## src/rtl/vga_pkg.sv

```systemverilog
// Shared VGA definitions: default raster size, pixel type and the VRAM arbiter state encoding.
package vga_pkg;
    localparam int VGA_WIDTH  = 256;
    localparam int VGA_HEIGHT = 192;

    typedef logic [11:0] pixel_t;

    typedef enum logic [1:0] {
        ST_IDLE     = 2'd0,
        ST_FETCH    = 2'd1,
        ST_CPU_ACC  = 2'd2,
        ST_CPU_WAIT = 2'd3
    } arb_state_t;
endpackage

```

## src/rtl/vram_fetch_addr_gen.sv

```systemverilog
// Line-prefetch address generator: pixel counter plus a per-line base address,
// so the arbiter FSM never sees a y*WIDTH product.
module vram_fetch_addr_gen #(
    parameter int WIDTH   = 256,
    parameter int ADDR_W  = 16,
    parameter int FB_BASE = 0
) (
    input  logic              clk,
    input  logic              rst_n,
    input  logic              load,
    input  logic [15:0]       load_y,
    input  logic              step,
    output logic [15:0]       x,
    output logic [ADDR_W-1:0] addr,
    output logic              last
);
    localparam logic [31:0] W_BITS = 32'(WIDTH);

    logic [15:0]       y_r;
    logic [ADDR_W-1:0] base_r;
    logic [ADDR_W-1:0] base_n;

    // Constant-coefficient shift-add; only used when lines are not requested in order.
    function automatic logic [ADDR_W-1:0] line_base(input logic [15:0] y);
        logic [ADDR_W-1:0] acc;
        acc = '0;
        for (int i = 0; i < 32; i++)
            if (W_BITS[i]) acc = acc + ADDR_W'(32'(y) << i);
        return acc;
    endfunction

    // Normal scanout asks for y+1 after y: advance the running base by one line.
    always_comb begin
        if (load_y == y_r + 16'd1) base_n = base_r + ADDR_W'(WIDTH);
        else                       base_n = line_base(load_y);
    end

    always_ff @(posedge clk or negedge rst_n) begin
        if (!rst_n) begin
            y_r    <= '0;
            base_r <= '0;
            x      <= '0;
        end else if (load) begin
            y_r    <= load_y;
            base_r <= base_n;
            x      <= '0;
        end else if (step) begin
            x <= x + 16'd1;
        end
    end

    assign addr = ADDR_W'(FB_BASE) + base_r + ADDR_W'(x);
    assign last = (x == 16'(WIDTH - 1));
endmodule

```

## src/rtl/vram_arbiter.sv

```systemverilog
// Single-port VRAM arbiter: scanout line prefetch has priority, CPU req/ack accesses
// are served when idle or in a fairness slot every CPU_SLOT_PERIOD fetch reads.
module vram_arbiter
    import vga_pkg::*;
#(
    parameter int WIDTH           = VGA_WIDTH,
    parameter int HEIGHT          = VGA_HEIGHT,
    parameter int ADDR_W          = 16,
    parameter int DATA_W          = 12,
    parameter int FB_BASE         = 0,
    parameter int CPU_SLOT_PERIOD = 8
) (
    input  logic              clk,
    input  logic              rst_n,
    input  logic              line_start,
    input  logic [15:0]       line_y,
    output logic              lb_we,
    output logic [15:0]       lb_addr,
    output logic [DATA_W-1:0] lb_wdata,
    output logic              fetch_busy,
    output logic              underrun,
    input  logic              cpu_req,
    input  logic              cpu_we,
    input  logic [ADDR_W-1:0] cpu_addr,
    input  logic [DATA_W-1:0] cpu_wdata,
    output logic              cpu_ack,
    output logic [DATA_W-1:0] cpu_rdata,
    output logic              mem_en,
    output logic              mem_we,
    output logic [ADDR_W-1:0] mem_addr,
    output logic [DATA_W-1:0] mem_wdata,
    input  logic [DATA_W-1:0] mem_rdata
);
    localparam int SLOT_W = $clog2(CPU_SLOT_PERIOD + 1);

    arb_state_t        state, state_n;
    logic              fetch_pend, pend_n;
    logic [SLOT_W-1:0] slot_cnt, slot_n;
    logic              busy_r, lb_we_r, cpu_we_r;
    logic [15:0]       lb_addr_r, fx;
    logic [ADDR_W-1:0] faddr;
    logic              flast, accept, fetch_rd, slot_due;

    assign accept   = line_start && (line_y < 16'(HEIGHT));
    assign fetch_rd = (state == ST_FETCH);
    assign slot_due = (32'(slot_cnt) + 32'd1 >= 32'(CPU_SLOT_PERIOD));

    vram_fetch_addr_gen #(
        .WIDTH  (WIDTH),
        .ADDR_W (ADDR_W),
        .FB_BASE(FB_BASE)
    ) u_addr_gen (
        .clk   (clk),
        .rst_n (rst_n),
        .load  (accept),
        .load_y(line_y),
        .step  (fetch_rd && !accept),
        .x     (fx),
        .addr  (faddr),
        .last  (flast)
    );

    // A line_start in FETCH restarts the line; the read issued in that cycle is discarded.
    always_comb begin
        state_n = state;
        pend_n  = fetch_pend;
        slot_n  = slot_cnt;
        if (accept) slot_n = '0;
        case (state)
            ST_IDLE: begin
                if (accept)       state_n = ST_FETCH;
                else if (cpu_req) state_n = ST_CPU_ACC;
            end
            ST_FETCH: begin
                if (!accept) begin
                    if (flast) begin
                        state_n = cpu_req ? ST_CPU_ACC : ST_IDLE;
                        pend_n  = 1'b0;
                        slot_n  = '0;
                    end else if (slot_due && cpu_req) begin
                        state_n = ST_CPU_ACC;
                        pend_n  = 1'b1;
                        slot_n  = '0;
                    end else begin
                        slot_n = slot_due ? SLOT_W'(CPU_SLOT_PERIOD) : slot_cnt + SLOT_W'(1);
                    end
                end
            end
            ST_CPU_ACC: begin
                state_n = ST_CPU_WAIT;
                if (accept) pend_n = 1'b1;
            end
            default: begin
                state_n = (accept || fetch_pend) ? ST_FETCH : ST_IDLE;
                pend_n  = 1'b0;
            end
        endcase
    end

    always_ff @(posedge clk or negedge rst_n) begin
        if (!rst_n) begin
            state      <= ST_IDLE;
            fetch_pend <= 1'b0;
            slot_cnt   <= '0;
            busy_r     <= 1'b0;
            lb_we_r    <= 1'b0;
            lb_addr_r  <= '0;
            cpu_we_r   <= 1'b0;
        end else begin
            state      <= state_n;
            fetch_pend <= pend_n;
            slot_cnt   <= slot_n;
            lb_we_r    <= fetch_rd && !accept;
            if (fetch_rd) lb_addr_r <= fx;
            if (state == ST_CPU_ACC) cpu_we_r <= cpu_we;
            if (accept)
                busy_r <= 1'b1;
            else if (lb_we_r && lb_addr_r == 16'(WIDTH - 1))
                busy_r <= 1'b0;
        end
    end

    assign lb_we      = lb_we_r;
    assign lb_addr    = lb_addr_r;
    assign lb_wdata   = lb_we_r ? mem_rdata : '0;
    assign fetch_busy = busy_r;
    assign underrun   = accept && busy_r;

    assign cpu_ack    = (state == ST_CPU_WAIT);
    assign cpu_rdata  = (cpu_ack && !cpu_we_r) ? mem_rdata : '0;

    assign mem_en     = fetch_rd || (state == ST_CPU_ACC);
    assign mem_we     = (state == ST_CPU_ACC) && cpu_we;
    assign mem_addr   = fetch_rd ? faddr : (state == ST_CPU_ACC) ? cpu_addr : '0;
    assign mem_wdata  = mem_we ? cpu_wdata : '0;
endmodule

```

## config.mk

```make
export PLATFORM = ihp-sg13g2
export DESIGN_NAME = vram_arbiter
export DESIGN_NICKNAME = d
export VERILOG_FILES = /design/src/rtl/vga_pkg.sv /design/src/rtl/vram_fetch_addr_gen.sv /design/src/rtl/vram_arbiter.sv
export SDC_FILE = /design/constraint.sdc
export NUM_CORES = 1
export LEC_CHECK = 0
export BUFFER_PORTS_ARGS = -buffer_cell sg13g2_buf_2
export CAP_MARGIN = 10
export CORE_ASPECT_RATIO = 2
export CORE_MARGIN = 20
export CORE_UTILIZATION = 49
export DETAILED_ROUTE_END_ITERATION = 8
export HOLD_SLACK_MARGIN = 0.06
export PLACE_DENSITY_LB_ADDON = 0.08
export RECOVER_POWER = 100
export SLEW_MARGIN = 20
export SYNTH_ARGS = -nofsm -noshare
export SYNTH_HDL_FRONTEND = slang
export SYNTH_HIERARCHICAL = 1
export SYNTH_SLANG_ARGS = --single-unit
```

## constraint.sdc

```tcl
create_clock -name clk -period 1.6 [get_ports clk]
set_input_delay 0.24 -clock clk [delete_from_list [all_inputs] [get_ports clk]]
set_output_delay 0.24 -clock clk [all_outputs]
set_load 0.03 [all_outputs]
```

==> results of run 1 <==
layer usage:
layer   GRT usage (%)  wire length [um]
Metal3           13.5              8170
Metal5              0                 0
Metal4          0.350               838
Metal2           28.8             12000
worst max path at each step:
stage	from	end	cells after the start
floorplan	u_addr_gen/base_r[10]$_DFFE_PN0P_	mem_addr[15]	10
CTS	u_addr_gen/base_r[10]$_DFFE_PN0P_	mem_addr[15]	10
global route	u_addr_gen/base_r[8]$_DFFE_PN0P_	mem_addr[15]	10
finish	u_addr_gen/base_r[8]$_DFFE_PN0P_	mem_addr[15]	11
global placement	u_addr_gen/base_r[10]$_DFFE_PN0P_	mem_addr[15]	10
detailed placement	u_addr_gen/base_r[8]$_DFFE_PN0P_	mem_addr[15]	10
registers in the layout, summed over array words and instances, names as in the netlist:
| name | flops |
|---|---|
| lb_addr | 16 |
| fetch_busy | 1 |
| u_addr_gen/base_r | 8 |
| cpu_we_r | 1 |
| u_addr_gen/x | 16 |
| state | 2 |
| slot_cnt | 4 |
| lb_we | 1 |
| fetch_pend | 1 |
| u_addr_gen/y_r | 16 |
cell families after synthesis:
| logic type | Yosys count | synth area share [%] |
|---|---|---|
| AOI/OAI and AO/OA | 71 | 9.51 |
| xor gates and xnor gates | 42 | 7.58 |
| buffers and inverters | 74 | 6.95 |
| DFF | 66 | 40.2 |
| muxes | 28 | 6.34 |
| and+or+nand+nor | 246 | 29.5 |
stage by stage:
step	instances	setup WS, ns	total power [mW]	area, um^2
6_report	802	-0.577	7.20	10900
3_5_place_dp	753	-0.272	4.99	9900
5_1_grt	802	-0.705	7.53	10900
3_3_place_gp	753	-0.189	4.95	9900
2_1_floorplan	527	-0.107	4.19	8100
4_1_cts	794	-0.608	7.24	10900
power by group through the flow:
stage / Clock [mW] / Sequential [mW] / Combinational (mW)
2_1_floorplan: 0 / 2.86 / 1.33
3_3_place_gp: 0 / 2.76 / 2.19
3_5_place_dp: 0 / 2.77 / 2.22
4_1_cts: 2.19 / 2.75 / 2.30
5_1_grt: 2.26 / 2.79 / 2.48
6_report: 2.15 / 2.75 / 2.30
timing repair:
item | 4_1_cts | 5_1_grt
pin swaps | 16 | 15
setup buffers | 9 | 9
gates resized for setup | 25 | 23
gates cloned | 0 | 0
endpoints found under the setup margin | 37 | 39
worst max-delay path, cell delays in order (launching register included):
cell and delay (ns):
dfrbpq_2 0.19, nand4_1 0.15, and4_1 0.13, a221oi_1 0.28, a21o_1 0.19, buf_1 0.09, nand2_1 0.08, and3_1 0.11
nor4_2 0.19, a22oi_1 0.10, inv_2 0.05, buf_8 0.08
cell type report:
class | count | area (um^2)
multi-input cells | 387 | 4340
repair buffers | 278 | 2310
flip-flops and latches | 66 | 3250
clock inverters | 14 | 76.2
inverters | 39 | 214
fillers | 847 | 5090
clock buffers | 18 | 757
cell usage after synthesis, drive strengths merged, types with 15 or more instances:
library cell	instances	area share, %
xnor2	23	4.1
nand3	15	1.7
nor2b	16	1.8
and2	52	5.9
nand4	17	2.3
dfrbpq	66	40
nor2	35	3.3
nand2	38	3.5
a21oi	16	1.8
inv	39	2.6
xor2	19	3.4
mux2	28	6.3
buf	35	4.3
a22oi	23	3.1
o21ai	15	1.7
==> impl_metrics.yaml, run 1 <==
run_status:
  outcome: "finished with violations"
  violations: "fanout limit, setup timing"
sta:
  period_minus_slack_ns: 2.18
  slew_headroom_pct: 88.2
  drv_fanout: 1
  period_share_pct: 136
  rsz0062_at_grt: "true"
  timing.setup.tns_ns: -2.17
  slew_violations: 0
  clock-skew-final_ns: 0.00334
  tightest_slew_ns: 0.297
  max_freq_mhz: 459
  hold_viol: 0
  finalSetupViolCount: 16
  holdWs_ns: 0.157
  finalWorstSetupSlack_ns: -0.577
layout:
  post-route-util_pct: 68.3
  fin_nets: 850
  n_antenna_cell: 0
  drive_above_1_share_pct: 20.1
  syn_to_final_growth_pct: 36.0
  mostFrequentLayoutCell: "buf_1"
  final_cell_mix: "buf_1 (170), buf_2 (100), dfrbpq_1 (57)"
place:
  port_buffers: 134
  hpwl_mm: 17.2
  place.gp.congestion: 0.763
worst_setup_path:
  arrival_ns: 1.94
  rrSetupSlack_ns: -0.05
  r2r_end: "u_addr_gen/base_r[11]$_DFFE_PN0P_"
  start_kind: "register"
  cp_max_fo: 4
  required_ns: 1.36
  worstReg2RegStart: "u_addr_gen/y_r[3]$_DFFE_PN0P_"
  reg2regPathDepth: 8
  cp-end-kind: "output port"
  crit_type: "register to output port"
pwr:
  p_comb_share_pct: 31.9
  p_leak_nw: 383
  p_int_mw: 5.08
  p_sw_mw: 2.11
  vdd_drop_max_mv: 8.16
  switching_share_pct: 29.4
  seqPwrFrac_pct: 38.2
  clockPowerShare_pct: 29.9
  p_per_area_nw_per_um2: 657
floorplan:
  core_area_um2: 16000
  die_w_um: 131
  row_count: 47
  nWellTaps: 0
  initial_core_util_pct: 50.2
  io_pins: 135
  die_h_um: 221
  die_area_um2: 28900
clock_network:
  cts_htree_levels: 4
  path_clk_slew_ns: 0.03
  cts.path.max_buffers: 2
  cts.sinks: 66
  clk_latency_ns: 0.29
  cts-hold-fix-buffers: 0
  cts_inserted_buffers: 17
  cts_root_buf: "buf_8"
  tritoncts: "done"
yosys:
  synth.avg_cell_area_um2: 15.3
  yosysSeqAreaShare_pct: 40.2
  synth_nets: 588
  syn_inst: 527
  synth_area_um2: 8050
  synth-seq-cells: 66
  synthFlopType: "dfrbpq_1"
  ys_warn_count: 4
  synth.distinct_cells: 35
drt:
  viasPerCell: 5.88
  wl_mm: 21.0
  drt_iter0_markers: 260
  firstDrtPassIters: 4
  post-route-drc-count: 0
  vias: 4716
  ant_nets: 0
  routedWlPerCell_um: 26.2
hold_path:
  min_path_type: "input port to register"
  min_from: "cpu_req"
  hold_depth: 3
  holdPathEnd: "state[1]$_DFFE_PN0P_"
global_routing:
  antenna_found_initial: 0
  globalRouteTotalUtil_pct: 10.1
  grt_pass1_wl_mm: 31.6
  grt_start_max_net_pins: 17
  grt_pass1_vias: 4518
  grt_overflow: 0
run:
  drv_cap: 0
(Power assumes the default switching activity.)
==> run 2, diff against run 1 <==
Settings changed: SYNTH_HIERARCHICAL 1 to not set.
==> run 2 against run 1 <==
The run still ends with fanout limit, setup timing unresolved. Sequential power is 16% higher. First-iteration DRC count is 12% lower. Die area is 4.2% lower. Global-route usage is 0.53 points lower. Register-to-register slack worse by 0.07 ns. Routed wire length is 9.9% lower. Critical path type unchanged. Largest cell class unchanged. Largest power group unchanged. Highest routed layer unchanged.
==> impl_metrics.yaml, run 2 <==
run_status:
  outcome: "finished with violations"
  violations: "fanout limit, setup timing"
pwr:
  p_comb_share_pct: 35.2
  p_sw_mw: 2.65
  p_per_area_nw_per_um2: 812
  clockPowerShare_pct: 25.8
  seqPwrFrac_pct: 38.9
  p_leak_nw: 361
  switching_share_pct: 32.2
  p_int_mw: 5.58
  vdd_drop_max_mv: 16.8
place:
  place.gp.congestion: 0.575
  placed_area_um2: 9180
  place_inst: 686
  hpwl_mm: 15.6
  port_buffers: 134
  pre_cts_slack_ns: -0.169
floorplan:
  row_count: 45
  die_w_um: 128
  initial_core_util_pct: 50.8
  die_h_um: 216
  core_area_um2: 14900
  die_area_um2: 27700
  nWellTaps: 0
  io_pins: 135
hold_path:
  min_from: "cpu_we"
  min_path_type: "input port to register"
worst_setup_path:
  cp_max_fo: 5
  worstReg2RegStart: "u_addr_gen.y_r[2]$_DFFE_PN0P_"
  cp_slowest_cell: "dfrbpq_2"
  crit_chain: "a21oi_2 > o21ai_1 > a21oi_2 > a21oi_2 > a22oi_1 > buf_2 > a221oi_1 > o21ai_1 > nand3_1 > buf_2"
  required_ns: 1.36
  cpMostUsedCell: "a21oi_2"
  crit_type: "register to output port"
  start_kind: "register"
  cpPeakStageDelay_ns: 0.20
  cp-end-kind: "output port"
  arrival_ns: 1.53
  critPathLaunch: "u_addr_gen.base_r[8]$_DFFE_PN0P_"
global_routing:
  grt_pass1_vias: 4075
  antenna_found_initial: 0
  grt_pass1_wl_mm: 29.1
  grt_overflow: 0
  globalRouteTotalUtil_pct: 9.56
  grt_start_max_net_pins: 17
clock_network:
  cts-hold-fix-buffers: 0
  cts_root_buf: "buf_8"
  cts.path.max_buffers: 2
  cts_inserted_buffers: 17
  clk_latency_ns: 0.29
  tritoncts: "done"
  path_clk_slew_ns: 0.03
  cts_htree_levels: 4
  cts.sinks: 66
drt:
  viasPerCell: 5.73
  drt_iter0_markers: 229
  vias: 4157
  wl_metal4_um: 834
  wl_mm: 18.9
  post-route-drc-count: 0
  ant_nets: 0
  firstDrtPassIters: 4
  metal2Wirelength_mm: 10.6
  route.metal3.wl_mm: 7.52
  routedWlPerCell_um: 26.1
sta:
  hold_viol: 0
  finalSetupViolCount: 11
  rsz0062_at_grt: "true"
  max_freq_mhz: 564
  holdWs_ns: 0.161
  drv_fanout: 1
  slew_headroom_pct: 90.4
  tightest_slew_ns: 0.240
  finalWorstSetupSlack_ns: -0.172
  slew_violations: 0
  period_minus_slack_ns: 1.77
  clock-skew-final_ns: 0.00325
  period_share_pct: 111
yosys:
  synth.most_common_cell: "dfrbpq_1"
  synth-seq-cells: 66
  synthFlopType: "dfrbpq_1"
  synth_largest_area_cell: "dfrbpq_1"
  yosysSeqAreaShare_pct: 42.6
  synth_nets: 561
  synth.distinct_cells: 29
  synth_area_um2: 7600
  ys_warn_count: 1
  yosys.area.top_type_share_pct: 42.6
  syn_inst: 500
  synth_common_cells: "dfrbpq_1 (66), and2_1 (61), nor2_1 (40)"
  yosys-top-cells-area: "dfrbpq_1 (43%), and2_1 (7.3%), mux2_1 (5.5%), xnor2_1 (4.6%), nor2_1 (3.8%)"
  synth.avg_cell_area_um2: 15.2
layout:
  mostFrequentLayoutCell: "buf_1"
  syn_to_final_growth_pct: 33.5
  fill_cells: 807
  design_area_um2: 10100
  fin_nets: 775
  final_cells: 726
  multiInputGateArea_um2: 3900
  post-route-util_pct: 67.9
  final_cell_mix: "buf_1 (133), buf_2 (95), dfrbpq_1 (63)"
  regArea_um2: 3240
  n_antenna_cell: 0
  drive_above_1_share_pct: 18.2
run:
  drv_cap: 0
[run 2: cell types whose count changed after synthesis, moves of 8 or more]
cell	delta
buf_1	+15
and2_1	+9
inv_1	-11
nor2_1	+8
o21ai_1	+12
or4_1	-10
or3_1	-8
nand2_1	-9
[run 2: cell families (layout without fill, tap and decap cells)]
| group | after synthesis | in the layout | synth area share [%] |
|---|---|---|---|
| AND/OR/NAND/NOR | 229 | 229 | 27.6 |
| buffers and inverters | 68 | 294 | 6.64 |
| multiplexers | 24 | 24 | 5.76 |
| flip-flops | 66 | 66 | 42.6 |
| AO/OA/AOI/OAI | 75 | 75 | 10.2 |
| XOR/XNOR | 38 | 38 | 7.26 |
[run 2: metrics by stage]
stage | total power [mW] | setup TNS, ns
3_3_place_gp | 6.03 | -0.316
2_1_floorplan | 5.08 | -0.00494
3_5_place_dp | 6.09 | -0.702
4_1_cts | 8.37 | -1.13
6_report | 8.23 | -1.07
5_1_grt | 8.66 | -3.44
[run 2: cell type report]
cell class	count	share of cell area [%]
Timing Repair Buffer	235	20.0
Inverter	28	1.50
Sequential cell	66	31.9
Clock buffer	17	7.39
Clock inverter	14	0.751
Multi-Input combinational cell	366	38.4
[run 2: path summary, 6_finish.rpt]
kind / endpoint / slack [ns] / depth (start not counted)
worst max register to register: u_addr_gen.base_r[9]$_DFFE_PN0P_ / -0.12 / 11
worst min register to register: lb_addr[7]$_DFFE_PN0P_ / 0.29 / 2
min in group asynchronous: u_addr_gen.y_r[14]$_DFFE_PN0P_ / 0.24 / 1
worst max-delay path: mem_addr[15] / -0.17 / 10
worst min-delay path: cpu_we_r$_DFFE_PN0P_ / 0.16 / 2
max in group asynchronous: lb_addr[4]$_DFFE_PN0P_ / 0.82 / 3
[run 2: worst max-delay path, delay by kind of cell, from the launching register on]
kind | cells | cell delay (ns)
and+or+nand+nor | 1 | 0.06
DFF | 1 | 0.20
buffers and inverters | 2 | 0.25
AOI/OAI and AO/OA | 7 | 0.75
[run 2: layer usage]
| layer | GRT usage [%] | share of wire, % | up-vias |
|---|---|---|---|
| Metal4 | 0.799 | 4.4 | 0 |
| Metal5 | 0 | 0 | - |
| Metal3 | 12.6 | 40 | 103 |
| Metal2 | 26.3 | 56 | 1865 |
| Metal1 | - | - | 2189 |
[run 2: power groups by stage]
stage	clock, mW	sequential, mW	combinational, mW
global route	2.23	3.26	3.17
finish	2.13	3.20	2.90
detailed placement	0	3.22	2.87
global placement	0	3.21	2.83
floorplan	0	3.26	1.82
CTS	2.17	3.21	2.98
[run 2: repair_timing]
| action | CTS | global route |
|---|---|---|
| endpoints found under the hold margin | 0 | 0 |
| pin swaps | 16 | 7 |
| cloned | 0 | 0 |
| gates resized for setup | 18 | 4 |
| setup buffers | 13 | 2 |
| endpoints found under the setup margin | 18 | 34 |
==> run 3, diff against run 2 <==
Settings changed: CELL_PAD_IN_SITES_DETAIL_PLACEMENT set to 0, CELL_PAD_IN_SITES_GLOBAL_PLACEMENT set to 1, CORE_UTILIZATION 49 to 37.
==> run 3 against run 2 <==
The flow still finishes with violations (fanout limit, setup timing). Cell count up 2.3%. Design area up 1.1%. Flip-flop and latch count unchanged. Via count up 1.4%. Maximum frequency down 0.32%. Sequential share of layout area down 0.33 points. Routed wire length up 5.4%. Largest power group unchanged.
==> impl_metrics.yaml, run 3 (synthesized netlist as in run 2, its figures left out) <==
sta:
  rsz0062_at_grt: "true"
  timing.setup.tns_ns: -0.826
  finalSetupViolCount: 10
  period_minus_slack_ns: 1.78
  period_share_pct: 111
  finalWorstSetupSlack_ns: -0.177
  hold_viol: 0
  clock-skew-final_ns: 0.00343
  holdWs_ns: 0.153
  tightest_slew_ns: 0.255
  slew_violations: 0
  slew_headroom_pct: 89.8
  max_freq_mhz: 563
  drv_fanout: 1
layout:
  syn_to_final_growth_pct: 34.9
  fin_nets: 792
  n_antenna_cell: 0
  final_cell_mix: "buf_1 (141), buf_2 (103), dfrbpq_1 (62)"
  mostFrequentLayoutCell: "buf_1"
  design_area_um2: 10300
  final_cells: 743
  post-route-util_pct: 51.7
  drive_above_1_share_pct: 19.2
place:
  port_buffers: 134
  pre_cts_slack_ns: -0.114
  place.gp.congestion: 0.629
  hpwl_mm: 16.8
  place_inst: 702
  placed_area_um2: 9350
clock_network:
  cts.path.max_buffers: 2
  cts.sinks: 66
  cts_inserted_buffers: 17
  tritoncts: "done"
  clk_latency_ns: 0.29
  path_clk_slew_ns: 0.03
  cts_htree_levels: 4
  cts_root_buf: "buf_8"
run_status:
  violations: "fanout limit, setup timing"
  outcome: "finished with violations"
drt:
  wl_metal4_um: 571
  drt_iter0_markers: 215
  route.metal3.wl_mm: 8.25
  viasPerCell: 5.67
  wl_mm: 20.0
  post-route-drc-count: 0
  ant_nets: 0
  routedWlPerCell_um: 26.9
  vias: 4216
  metal2Wirelength_mm: 11.1
  firstDrtPassIters: 4
worst_setup_path:
  critPathLaunch: "u_addr_gen.x[8]$_DFFE_PN0P_"
  cp_max_fo: 5
  arrival_ns: 1.54
  start_kind: "register"
  cp-end-kind: "output port"
  crit_type: "register to output port"
  reg2regPathDepth: 11
  required_ns: 1.36
  worstReg2RegStart: "u_addr_gen.y_r[2]$_DFFE_PN0P_"
global_routing:
  globalRouteTotalUtil_pct: 8.08
  grt_start_max_net_pins: 17
  grt_overflow: 0
  grt_pass1_vias: 4163
  grt_pass1_wl_mm: 30.1
  antenna_found_initial: 0
hold_path:
  min_path_type: "input port to register"
  hold_depth: 2
  min_from: "cpu_we"
floorplan:
  die_w_um: 141
  initial_core_util_pct: 38.3
  io_pins: 135
  core_area_um2: 19800
  die_h_um: 243
  nWellTaps: 0
  row_count: 52
  die_area_um2: 34300
pwr:
  p_per_area_nw_per_um2: 810
  p_leak_nw: 648
  vdd_drop_max_mv: 11.3
  total_power_mw: 8.30
run:
  drv_cap: 0
## run 3: path summary, 6_finish.rpt
kind	to	slack, ns
min in group asynchronous	state[0]$_DFFE_PN0P_	0.29
max in group asynchronous	lb_addr[15]$_DFFE_PN0P_	0.79
max	mem_addr[14]	-0.18
min reg2reg	u_addr_gen.y_r[15]$_DFFE_PN0P_	0.28
max reg2reg	u_addr_gen.base_r[8]$_DFFE_PN0P_	-0.10
min	cpu_we_r$_DFFE_PN0P_	0.15
## run 3: routing by layer
| metal | vias to the layer above | part of all wire, % | track usage (%) |
|---|---|---|---|
| Metal5 | - | 0.12 | 0 |
| Metal4 | 2 | 2.9 | 0.163 |
| Metal3 | 81 | 41 | 11.4 |
| Metal2 | 1903 | 56 | 22.1 |
| Metal1 | 2230 | - | - |
## run 3: worst max-delay path: stages (launching register included)
cell      delay, ns
dfrbpq_2       0.21
a21oi_2        0.06
o21ai_1        0.14
a21oi_2        0.11
a21oi_2        0.09
a22oi_1        0.08
buf_2          0.11
a21oi_1        0.10
xnor2_1        0.11
o21ai_1        0.10
buf_2          0.14
## run 3: timing repair
item	in CTS	in global routing
gates resized for setup	15	18
hold buffers	0	0
endpoints found under the hold margin	0	0
setup buffers	7	5
setup endpoints to repair	22	36
pin swaps	27	12
cloned	0	0
## run 3: area by class of cell
class / instances / area, um^2
multi-input combinational: 366 / 3900
timing repair buffer: 252 / 2130
sequential: 66 / 3240
fill: 1231 / 9560
clock buffer: 17 / 749
clock inverter: 14 / 76.2
inverter: 28 / 152
## run 3: report_power, final
| part | internal (mW) | switching [mW] |
|---|---|---|
| Clock | 1.52 | 0.619 |
| Combinational | 1.20 | 1.77 |
| Sequential | 2.91 | 0.284 |
| Total | 5.63 | 2.67 |
